## src/rtl/alu_pkg.sv

```systemverilog
// Shared definitions for the MIPS ALU divider: state encoding, latency, 4-bit CLA slice.
package alu_pkg;

  localparam logic [2:0] IDLE = 3'd0;
  localparam logic [2:0] PREP = 3'd1;
  localparam logic [2:0] CALC = 3'd2;
  localparam logic [2:0] FIX  = 3'd3;
  localparam logic [2:0] DONE = 3'd4;

  localparam int DIV_WIDTH   = 32;
  localparam int DIV_LATENCY = DIV_WIDTH + 2;

  typedef enum logic [2:0] {
    S_IDLE = IDLE,
    S_PREP = PREP,
    S_CALC = CALC,
    S_FIX  = FIX,
    S_DONE = DONE
  } div_state_t;

  typedef struct packed {
    logic [3:0] sum;
    logic       cout;
  } cla4_t;

  function automatic cla4_t cla4(input logic [3:0] a, input logic [3:0] b, input logic cin);
    logic [3:0] p;
    logic [3:0] g;
    logic [3:0] c;
    cla4_t      r;
    p    = a ^ b;
    g    = a & b;
    c[0] = cin;
    c[1] = g[0] | (p[0] & cin);
    c[2] = g[1] | (p[1] & g[0]) | (p[1] & p[0] & cin);
    c[3] = g[2] | (p[2] & g[1]) | (p[2] & p[1] & g[0]) | (p[2] & p[1] & p[0] & cin);
    r.cout = g[3] | (p[3] & g[2]) | (p[3] & p[2] & g[1]) | (p[3] & p[2] & p[1] & g[0])
           | (p[3] & p[2] & p[1] & p[0] & cin);
    r.sum  = p ^ c;
    return r;
  endfunction

endpackage

```

## src/rtl/div_addsub.sv

```systemverilog
// WIDTH-bit add/subtract built from 4-bit carry-lookahead slices; cout=1 on subtract means no borrow.
module div_addsub
  import alu_pkg::*;
#(
  parameter int WIDTH = 32
) (
  input  logic [WIDTH-1:0] a,
  input  logic [WIDTH-1:0] b,
  input  logic             sub,
  output logic [WIDTH-1:0] sum,
  output logic             cout
);

  localparam int SLICES = WIDTH / 4;

  logic [SLICES:0] carry;

  // Subtraction is a + ~b + 1: the slice inputs are inverted and sub feeds the first carry-in.
  assign carry[0] = sub;

  for (genvar s = 0; s < SLICES; s++) begin : g_slice
    cla4_t r;
    assign r              = cla4(a[4*s +: 4], b[4*s +: 4] ^ {4{sub}}, carry[s]);
    assign sum[4*s +: 4]  = r.sum;
    assign carry[s+1]     = r.cout;
  end

  assign cout = carry[SLICES];

endmodule

```

## src/rtl/mips_div_seq.sv

```systemverilog
// Sequential restoring divider (DIV/DIVU) for the MIPS ALU, one quotient bit per cycle.
// Signed support is built only when MIPS_DIV_SIGNED_EN is defined; otherwise every op is DIVU.
module mips_div_seq
  import alu_pkg::*;
#(
  parameter int WIDTH = 32
) (
  input  logic             clk,
  input  logic             rst,
  input  logic             start,
  input  logic             is_signed,
  input  logic [WIDTH-1:0] dividend,
  input  logic [WIDTH-1:0] divisor,
  output logic             busy,
  output logic             done,
  output logic [WIDTH-1:0] quotient,
  output logic [WIDTH-1:0] remainder,
  output logic             div_by_zero
);

  localparam int CW = $clog2(WIDTH);

  div_state_t       state_q, state_d;
  logic [WIDTH-1:0] dvd_q;
  logic [WIDTH-1:0] dvs_q;
  logic [WIDTH-1:0] rem_q;
  logic [WIDTH-1:0] q_q;
  logic [CW-1:0]    cnt_q;
  logic             zero_q;

  logic             accept;
  logic [WIDTH-1:0] rem_shift;
  logic [WIDTH-1:0] as_a;
  logic [WIDTH-1:0] as_b;
  logic [WIDTH-1:0] as_sum;
  logic             as_cout;
  logic             take;

  assign accept    = start && (state_q == S_IDLE || state_q == S_DONE);
  assign rem_shift = {rem_q[WIDTH-2:0], q_q[WIDTH-1]};
  // A bit shifted out of the partial remainder means it already exceeds any divisor.
  assign take      = as_cout | rem_q[WIDTH-1];

`ifdef MIPS_DIV_SIGNED_EN
  logic             sgn_q;
  logic             neg_quo_q;
  logic             neg_rem_q;
  logic             dvd_neg;
  logic             dvs_neg;
  logic [WIDTH-1:0] rem_neg;
  logic             unused_rem_neg_cout;

  assign dvd_neg = sgn_q & dvd_q[WIDTH-1];
  assign dvs_neg = sgn_q & dvs_q[WIDTH-1];

  // In FIX the trial subtractor is idle, so it computes 0 - quotient instead.
  assign as_a = (state_q == S_FIX) ? '0  : rem_shift;
  assign as_b = (state_q == S_FIX) ? q_q : dvs_q;

  div_addsub #(.WIDTH(WIDTH)) u_rem_neg (
    .a    ('0),
    .b    (rem_q),
    .sub  (1'b1),
    .sum  (rem_neg),
    .cout (unused_rem_neg_cout)
  );
`else
  logic unused_is_signed;

  assign unused_is_signed = is_signed;
  assign as_a             = rem_shift;
  assign as_b             = dvs_q;
`endif

  div_addsub #(.WIDTH(WIDTH)) u_addsub (
    .a    (as_a),
    .b    (as_b),
    .sub  (1'b1),
    .sum  (as_sum),
    .cout (as_cout)
  );

  // NOTE: every output of a combinational block gets a default first, so no path can infer a latch.
  always_comb begin
    state_d = state_q;
    busy    = 1'b0;
    done    = 1'b0;
    unique case (state_q)
      S_IDLE: if (start) state_d = S_PREP;
      S_PREP: begin
        busy    = 1'b1;
        state_d = S_CALC;
      end
      S_CALC: begin
        busy = 1'b1;
        if (cnt_q == '0) state_d = S_FIX;
      end
      S_FIX: begin
        busy    = 1'b1;
        state_d = S_DONE;
      end
      S_DONE: begin
        done    = 1'b1;
        state_d = start ? S_PREP : S_IDLE;
      end
      default: state_d = S_IDLE;
    endcase
  end

  // NOTE: sequential state uses non-blocking assignments so every register samples pre-edge values.
  always_ff @(posedge clk) begin
    if (rst) state_q <= S_IDLE;
    else     state_q <= state_d;
  end

  always_ff @(posedge clk) begin
    if (rst) begin
      dvd_q       <= '0;
      dvs_q       <= '0;
      rem_q       <= '0;
      q_q         <= '0;
      cnt_q       <= '0;
      zero_q      <= 1'b0;
      quotient    <= '0;
      remainder   <= '0;
      div_by_zero <= 1'b0;
`ifdef MIPS_DIV_SIGNED_EN
      sgn_q       <= 1'b0;
      neg_quo_q   <= 1'b0;
      neg_rem_q   <= 1'b0;
`endif
    end else begin
      if (accept) begin
        dvd_q <= dividend;
        dvs_q <= divisor;
`ifdef MIPS_DIV_SIGNED_EN
        sgn_q <= is_signed;
`endif
      end
      unique case (state_q)
        S_PREP: begin
          rem_q  <= '0;
          cnt_q  <= CW'(WIDTH - 1);
          zero_q <= (dvs_q == '0);
`ifdef MIPS_DIV_SIGNED_EN
          // Negating the most negative value yields its own pattern, which is the correct magnitude.
          q_q       <= dvd_neg ? -dvd_q : dvd_q;
          dvs_q     <= dvs_neg ? -dvs_q : dvs_q;
          neg_quo_q <= dvd_neg ^ dvs_neg;
          neg_rem_q <= dvd_neg;
`else
          q_q <= dvd_q;
`endif
        end
        S_CALC: begin
          rem_q <= take ? as_sum : rem_shift;
          q_q   <= {q_q[WIDTH-2:0], take};
          if (cnt_q != '0) cnt_q <= cnt_q - CW'(1);
        end
        S_FIX: begin
          div_by_zero <= zero_q;
          if (zero_q) begin
            quotient  <= '1;
            remainder <= dvd_q;
          end else begin
`ifdef MIPS_DIV_SIGNED_EN
            quotient  <= neg_quo_q ? as_sum  : q_q;
            remainder <= neg_rem_q ? rem_neg : rem_q;
`else
            quotient  <= q_q;
            remainder <= rem_q;
`endif
          end
        end
        default: ;
      endcase
    end
  end

endmodule

```

## config.mk

```make
export PLATFORM = ihp-sg13g2
export DESIGN_NAME = mips_div_seq
export DESIGN_NICKNAME = d
export VERILOG_FILES = /design/src/rtl/alu_pkg.sv /design/src/rtl/div_addsub.sv /design/src/rtl/mips_div_seq.sv
export SDC_FILE = /design/constraint.sdc
export NUM_CORES = 1
export LEC_CHECK = 0
export BUFFER_PORTS_ARGS = -buffer_cell sg13g2_buf_2
export CORE_MARGIN = 17
export CORE_UTILIZATION = 59
export CTS_CLUSTER_DIAMETER = 80
export DETAILED_ROUTE_END_ITERATION = 6
export HOLD_SLACK_MARGIN = 0.03
export PLACE_DENSITY = 0.8
export REMOVE_ABC_BUFFERS = 1
export SYNTH_ARGS = -nofsm -noshare
export SYNTH_HDL_FRONTEND = slang
export SYNTH_SLANG_ARGS = --single-unit
```

## constraint.sdc

```tcl
create_clock -name clk -period 2.4 [get_ports clk]
set_input_delay 0.36 -clock clk [delete_from_list [all_inputs] [get_ports clk]]
set_output_delay 0.36 -clock clk [all_outputs]
set_load 0.02 [all_outputs]
```

==> results of run 1 <==
-- sequential cells by signal, summed over array words and instances, names as in the netlist --
register,cells
q_q,32
state_q,3
quotient,32
as_b,32
cnt_q,5
dvd_q,32
remainder,32
div_by_zero,1
zero_q,1
rem_q,32
-- what timing repair did --
action                                  CTS  global route
resized for setup                         0             4
setup buffers                             0             4
endpoints found under the setup margin    0            20
-- cells in the mapped netlist --
cell,instances
nor2_1,238
dfrbpq_1,202
nand2_1,191
a21oi_1,146
buf_1,106
nor3_1,88
o21ai_1,59
nand3_1,48
nor4_1,44
inv_1,43
xnor2_1,42
nand2b_1,30
nor2b_1,29
nand4_1,24
and2_1,22
a22oi_1,13
mux2_1,11
xor2_1,9
a21o_1,7
a221oi_1,7
buf_4,7
or2_1,7
buf_8,6
buf_2,5
or3_1,4
or4_1,4
nand3b_1,3
and3_1,2
and4_1,2
nand2_2,2
nand2b_2,2
a21oi_2,1
buf_16,1
nor2b_2,1
tiehi,1
-- path summary, 6_finish.rpt --
path,start,end,slack (ns),cells past startpoint
max,as_b[15],rem_q[23],0.17,14
min,dividend[10],dvd_q[10],0.23,3
max reg2reg,as_b[15],rem_q[23],0.17,14
min reg2reg,remainder[16],remainder[16],0.30,2
-- routing by layer --
metal / track usage (%) / routed length (µm) / part of all wire, %
Metal5: 0 / 6 / 0.014
Metal4: 0.4501 / 2042 / 4.9
Metal3: 17.00 / 17280 / 41
Metal2: 28.99 / 22340 / 54
-- power by group through the flow --
stage          logic (mW)  registers [mW]  clock network, mW
5_1_grt              1.29            5.06               2.96
3_5_place_dp         1.12            5.07                  0
4_1_cts              1.13            5.04               2.85
3_3_place_gp         1.09            5.07                  0
6_report             1.15            5.04               2.82
2_1_floorplan       0.726            5.04                  0
-- per-stage QoR --
stage | power, mW | area, µm²
floorplan | 5.770 | 20890
global placement | 6.155 | 23060
detailed placement | 6.194 | 23060
CTS | 9.014 | 24470
global route | 9.311 | 24540
finish | 9.010 | 24540
-- logic make-up after synthesis --
logic type | count (synthesis) | synth area share (%)
multiplexers | 11 | 0.9718
AND/OR/NAND/NOR | 741 | 29.95
XOR/XNOR | 51 | 3.605
AO/OA/AOI/OAI | 233 | 10.74
other | 1 | 0.03534
buffers and inverters | 168 | 6.511
flip-flops | 202 | 48.19
-- critical path, stage by stage, from the launching register on --
cell      delay (ns)
dfrbpq_1        0.26
xnor2_1         0.15
nand4_1         0.21
nor3_1          0.16
and3_1          0.15
a22oi_1         0.06
buf_2           0.11
nand4_1         0.07
nand4_1         0.18
nand4_1         0.11
buf_8           0.10
buf_2           0.13
nand4_1         0.18
xnor2_1         0.15
o21ai_1         0.08
-- area by class of cell --
type	instances	share of cell area, %
inverter	43	0.9539
multi-input combinational	1036	38.00
timing repair buffer	266	8.985
tie	202	5.975
clock buffer	33	5.657
clock inverter	3	0.08874
sequential	202	40.34
-- cells in the final DEF (no fill, tap or decap), drive strengths merged, types with 9 or more instances in the layout --
cell / n
buf: 299
nand2b: 32
inv: 46
o21ai: 59
nand3: 48
a22oi: 13
nor2b: 30
nand4: 24
nor4: 44
xor2: 9
mux2: 11
xnor2: 42
nor2: 238
dfrbpq: 202
tiehi: 202
nor3: 88
nand2: 193
and2: 22
a21oi: 147
==> run metrics, run 1 <==
mapped cell area 20540 µm²; Ports 135; Well Taps 0; clock slew at reported path FFs 0.03 ns; n_diodes 0; critical path arrival 2.40 ns; Vias per Instance 5.762; GR Overflow Total 0; Tmin final 2.228 ns; Final Cycle Share 92.85%; placer congestion estimate 0.5170; number of global-route vias before repair 10.31k; clock share of power 31.3%; CTS max path bufs 3; Die Ht 220.6 µm; initial antenna violation count 0; Net Sw Frac 20.51%; Site Rows 48; leading area contributor after synthesis dfrbpq_1; post-synth top area share 48.19%; Synth warnings 1; final hold violations 0; wire length per cell 23.35 µm; FMAX 448.7 MHz; pin count of the biggest net entering global routing 9; core area 33790 µm²; Residual DRC 0; Setup TNS Final 0 ns; Final Util 72.61%; CTS Hold Buffers Added 0; Fillers 1646; VDD IR-drop max 17220 µV; static leakage 697.8 nW; Pwr Density 367.2 nW/µm²; area occupied by multi-input gates 9324 µm²; Max Cap Viol 0; Combinational Power Share 12.8%; cell internal pwr 7.161 mW; CTS Buf Count 31; Final Non-Filler Cells 1785; max-fanout violation count 0; Final Slew Violations 0; Tot GR Track Use 11.29%; worst hold slack 0.2298 ns; Post-Synthesis Cells 1407; Min-Delay Path Class primary input to flip-flop; switching pwr 1.848 mW; WL final 41680 µm; final setup margin 0.1716 ns; nets 1850; share of power burned in registers 55.9%; DIE WIDTH 220.6 µm; ANT nets after route 0; worst-path fanout max 7; flop and latch count out of synthesis 202; via count 10.29k; Mean Syn Cell Area 14.60 µm²; Slew Limit Headroom 84.73%; clock insertion delay at the later pin of the skew report 0.30 ns; CP Data Required Time 2.57 ns; placed instance count 1745; PortBufs 133; Fin Clk Skew 0.007566 ns; H-tree lvl count 2; CP Capture Type flip-flop; global-route wire length before repair 66400 µm; # setup viols final 0; proportion of layout cells with a drive suffix above 1 10.48%; CP Class flip-flop to flip-flop; Yosys cell types 35; status finished, final reports clean; DRT Pass-1 Iters 7; post-place setup slack 0.1459 ns; Root Buffer buf_8; 1st-iter DRT viols 630; Seq/Total Area, Yosys 48.19%; Worst-Margin Slew 0.3829 ns; DP HPWL 32770 µm; # clock sinks 202; Setup crit start kind flip-flop; Reg area 9898 µm²; TritonCTS clock tree done; Area Overhead vs Synth 19.47%; Die ar. 48650 µm²; Starting Density 60.78%; top area cells in the synthesized netlist dfrbpq_1, nor2_1, nand2_1, a21oi_1, nor3_1
(Power assumes the default switching activity.)
==> inputs of run 2 (changes only) <==
--- a/config.mk
+++ b/config.mk
@@ -7,12 +7,13 @@
 export LEC_CHECK = 0
 export BUFFER_PORTS_ARGS = -buffer_cell sg13g2_buf_2
 export CORE_MARGIN = 17
-export CORE_UTILIZATION = 59
+export CORE_UTILIZATION = 50
 export CTS_CLUSTER_DIAMETER = 80
 export DETAILED_ROUTE_END_ITERATION = 6
 export HOLD_SLACK_MARGIN = 0.03
-export PLACE_DENSITY = 0.8
+export PLACE_DENSITY = 0.68
 export REMOVE_ABC_BUFFERS = 1
 export SYNTH_ARGS = -nofsm -noshare
 export SYNTH_HDL_FRONTEND = slang
+export SYNTH_HIERARCHICAL = 1
 export SYNTH_SLANG_ARGS = --single-unit
==> run 2 against run 1 <==
The run now ends with negative setup slack unresolved. Synthesized cell count rose by 15%. Core utilization fell by 11 points. Hold slack got worse by 0.0057 ns. Sequential share of layout area fell by 6.5 points. Final cell count rose by 23%. Via count rose by 22%. Clock skew rose by 0.0067 ns. Die area rose by 32%. Combinational power fell by 11%. Maximum frequency fell by 37%. Largest cell class is now multi-input combinational cells. Largest power group unchanged. Highest routed layer unchanged.
==> run metrics, run 2 <==
Residual DRC 0 (unchanged); placer congestion estimate 0.4826 (-6.7%); WL Metal3 23690 µm (+37%); leading area contributor after synthesis dfrbpq_1; DRT Pass-1 Iters 5 (-2); Mean Syn Cell Area 14.88 µm² (+1.9%); Fin Clk Skew 0.01422 ns (+0.006652 ns); share of power burned in registers 56.0% (about the same); ys flop type dfrbpq_1; Root Buffer buf_8; Tmin final 3.540 ns (+1.312 ns); Slew Limit Headroom 84.30% (-0.43 points); Fillers 2581 (+57%); flop and latch count out of synthesis 202 (unchanged); Synth warnings 4 (+3); Vias per Instance 5.717 (-0.78%); Routed Metal4 length 1722 µm (-16%); DP HPWL 40560 µm (+24%); top area cells in the synthesized netlist dfrbpq_1, nor2_1, nand2_1, nor3_1, mux2_1; wl on Metal2 27120 µm (+21%); Reg area 9903 µm² (about the same); Ports 135 (unchanged); cell internal pwr 7.072 mW (-1.2%); via count 12.57k (+22%); initial antenna violation count 0 (unchanged); max-fanout violation count 0 (unchanged); FMAX 282.5 MHz (-37%); Setup TNS Final -36.80 ns (-36.80 ns); Post-Synthesis Cells 1618 (+15%); critical path arrival 3.73 ns (+1.33 ns); routing usage on Metal2 25.70% (-3.3 points); Max Cap Viol 0 (unchanged); CP Capture Type flip-flop; most common cell in the netlist nor2_1; area occupied by multi-input gates 12170 µm² (+31%); grt peak-use layer Metal2; Yosys cell types 39 (+11%); Final Slew Violations 0 (unchanged); RSZ-0062 raised after global routing yes; failing checks negative setup slack; Well Taps 0 (unchanged); n_diodes 0 (unchanged); CTS max path bufs 3 (unchanged); # setup viols final 33 (+33); Final Cycle Share 147.5% (+55 points); H-tree lvl count 2 (unchanged); CP Data Required Time 2.59 ns (+0.02 ns); GR Overflow Total 0 (unchanged); DIE WIDTH 253.4 µm (+15%); clock insertion delay at the later pin of the skew report 0.31 ns (about the same); switching pwr 1.736 mW (-6.0%); Combinational Power Share 11.6% (-1.2 points); Tot GR Track Use 10.59% (-0.69 points); ANT nets after route 0 (unchanged); CTS Hold Buffers Added 0 (unchanged); placed cell area 27270 µm² (+18%); Final Util 62.01% (-11 points); core area 47160 µm² (+40%); final setup margin -1.140 ns (-1.312 ns); clock share of power 32.4% (+1.1 points); number of global-route vias before repair 12.67k (+23%); nets 2264 (+22%); placed instance count 2116 (+21%); PortBufs 133 (unchanged); slowest cell delay on critical path 0.19 ns (-0.07 ns); VDD IR-drop max 5684 µV (-67%); Pwr Density 301.3 nW/µm² (-18%); Slowest-stage cell, CP or3_1; Die ar. 64210 µm² (+32%); most common cell after layout, fill and taps aside buf_1; wire length per cell 23.90 µm (+2.4%); status finished, violations left; Metal3 usage 17.27% (+0.26 points); post-place setup slack -1.124 ns (-1.270 ns); mapped cell area 24070 µm² (+17%); Setup crit start kind flip-flop; Die Ht 253.4 µm (+15%); GR Util Metal4 0.3234% (-0.13 points); global-route wire length before repair 83030 µm (+25%); TritonCTS clock tree done; post-synth top area share 41.12% (-7.1 points); post-route cell area 29240 µm² (+19%); 1st-iter DRT viols 717 (+14%); Worst-Margin Slew 0.3937 ns (+0.01075 ns); proportion of layout cells with a drive suffix above 1 10.78% (+0.30 points); CP Class flip-flop to flip-flop; Starting Density 51.03% (-9.7 points); worst-path fanout max 7 (unchanged); CTS Buf Count 31 (unchanged); most frequent cells in the layout buf_1, nor2_1, tiehi, dfrbpq_1, nand2_1; Final Non-Filler Cells 2199 (+23%); pin count of the biggest net entering global routing 79 (+70); Net Sw Frac 19.71% (-0.80 points); WL final 52560 µm (+26%); clock slew at reported path FFs 0.03 ns (about the same); Site Rows 57 (+19%); static leakage 1255 nW (+80%); # clock sinks 202 (unchanged); Min-Delay Path Class primary input to flip-flop; final hold violations 0 (unchanged); Seq/Total Area, Yosys 41.12% (-7.1 points); Area Overhead vs Synth 21.50%; Post-synth top cells nor2_1, dfrbpq_1, nand2_1
==> run 2: layout make-up <==
cell class,instances,area share (%)
Clock buffer,33,4.747
Clock inverter,3,0.07446
Inverter,40,0.7508
Multi-Input combinational cell,1222,41.63
Sequential cell,202,33.86
Tie cell,203,5.038
Timing Repair Buffer,496,13.89
==> run 2: final timing paths <==
path | startpoint | to | slack, ns | cells after the start
max | q_q[31] | rem_q[13] | -1.14 | 28
min | divisor[18] | as_b[18] | 0.22 | 3
max reg2reg | q_q[31] | rem_q[13] | -1.14 | 28
min reg2reg | div_by_zero | div_by_zero | 0.30 | 2
==> run 2: stage by stage <==
step | total power [mW] | hold slack (ns)
2_1_floorplan | 5.549 | 0.2774
3_3_place_gp | 5.923 | 0.2889
3_5_place_dp | 5.950 | 0.2993
4_1_cts | 8.812 | 0.2015
5_1_grt | 9.102 | 0.2005
6_report | 8.810 | 0.2241
==> run 2: per-layer routing <==
| metal | vias to the layer above | part of all wire [%] |
|---|---|---|
| Metal1 | 6664 | - |
| Metal2 | 5610 | 52 |
| Metal3 | 290 | 45 |
| Metal4 | 8 | 3.3 |
| Metal5 | - | 0.065 |
==> run 2: critical path, delay by kind of cell, from the launching register on <==
kind	cells	cell delay, ns
AND/OR/NAND/NOR	10	1.23
multiplexers	1	0.16
buffers and inverters	7	0.73
AO/OA/AOI/OAI	10	1.11
flip-flops	1	0.18
==> run 2: power by group through the flow <==
stage	clock network (mW)	registers (mW)	logic, mW
4_1_cts	2.88	4.93	1.00
2_1_floorplan	0	4.97	0.579
3_5_place_dp	0	4.97	0.978
6_report	2.85	4.93	1.02
5_1_grt	3.00	4.95	1.15
3_3_place_gp	0	4.97	0.958
==> run 2: kinds of logic after synthesis <==
kind of cell | count (synthesis) | share of synthesized area (%)
DFF | 202 | 41.12
xor gates and xnor gates | 85 | 5.127
muxes | 66 | 4.976
buffers and inverters | 193 | 8.844
other | 1 | 0.03016
AOI/OAI and AO/OA | 299 | 12.33
and+or+nand+nor | 772 | 27.57
==> run 2: repair_timing <==
item,4_1_cts,5_1_grt
setup endpoints to repair,33,33
pin swaps,42,33
setup buffers,45,10
gates resized for setup,24,13
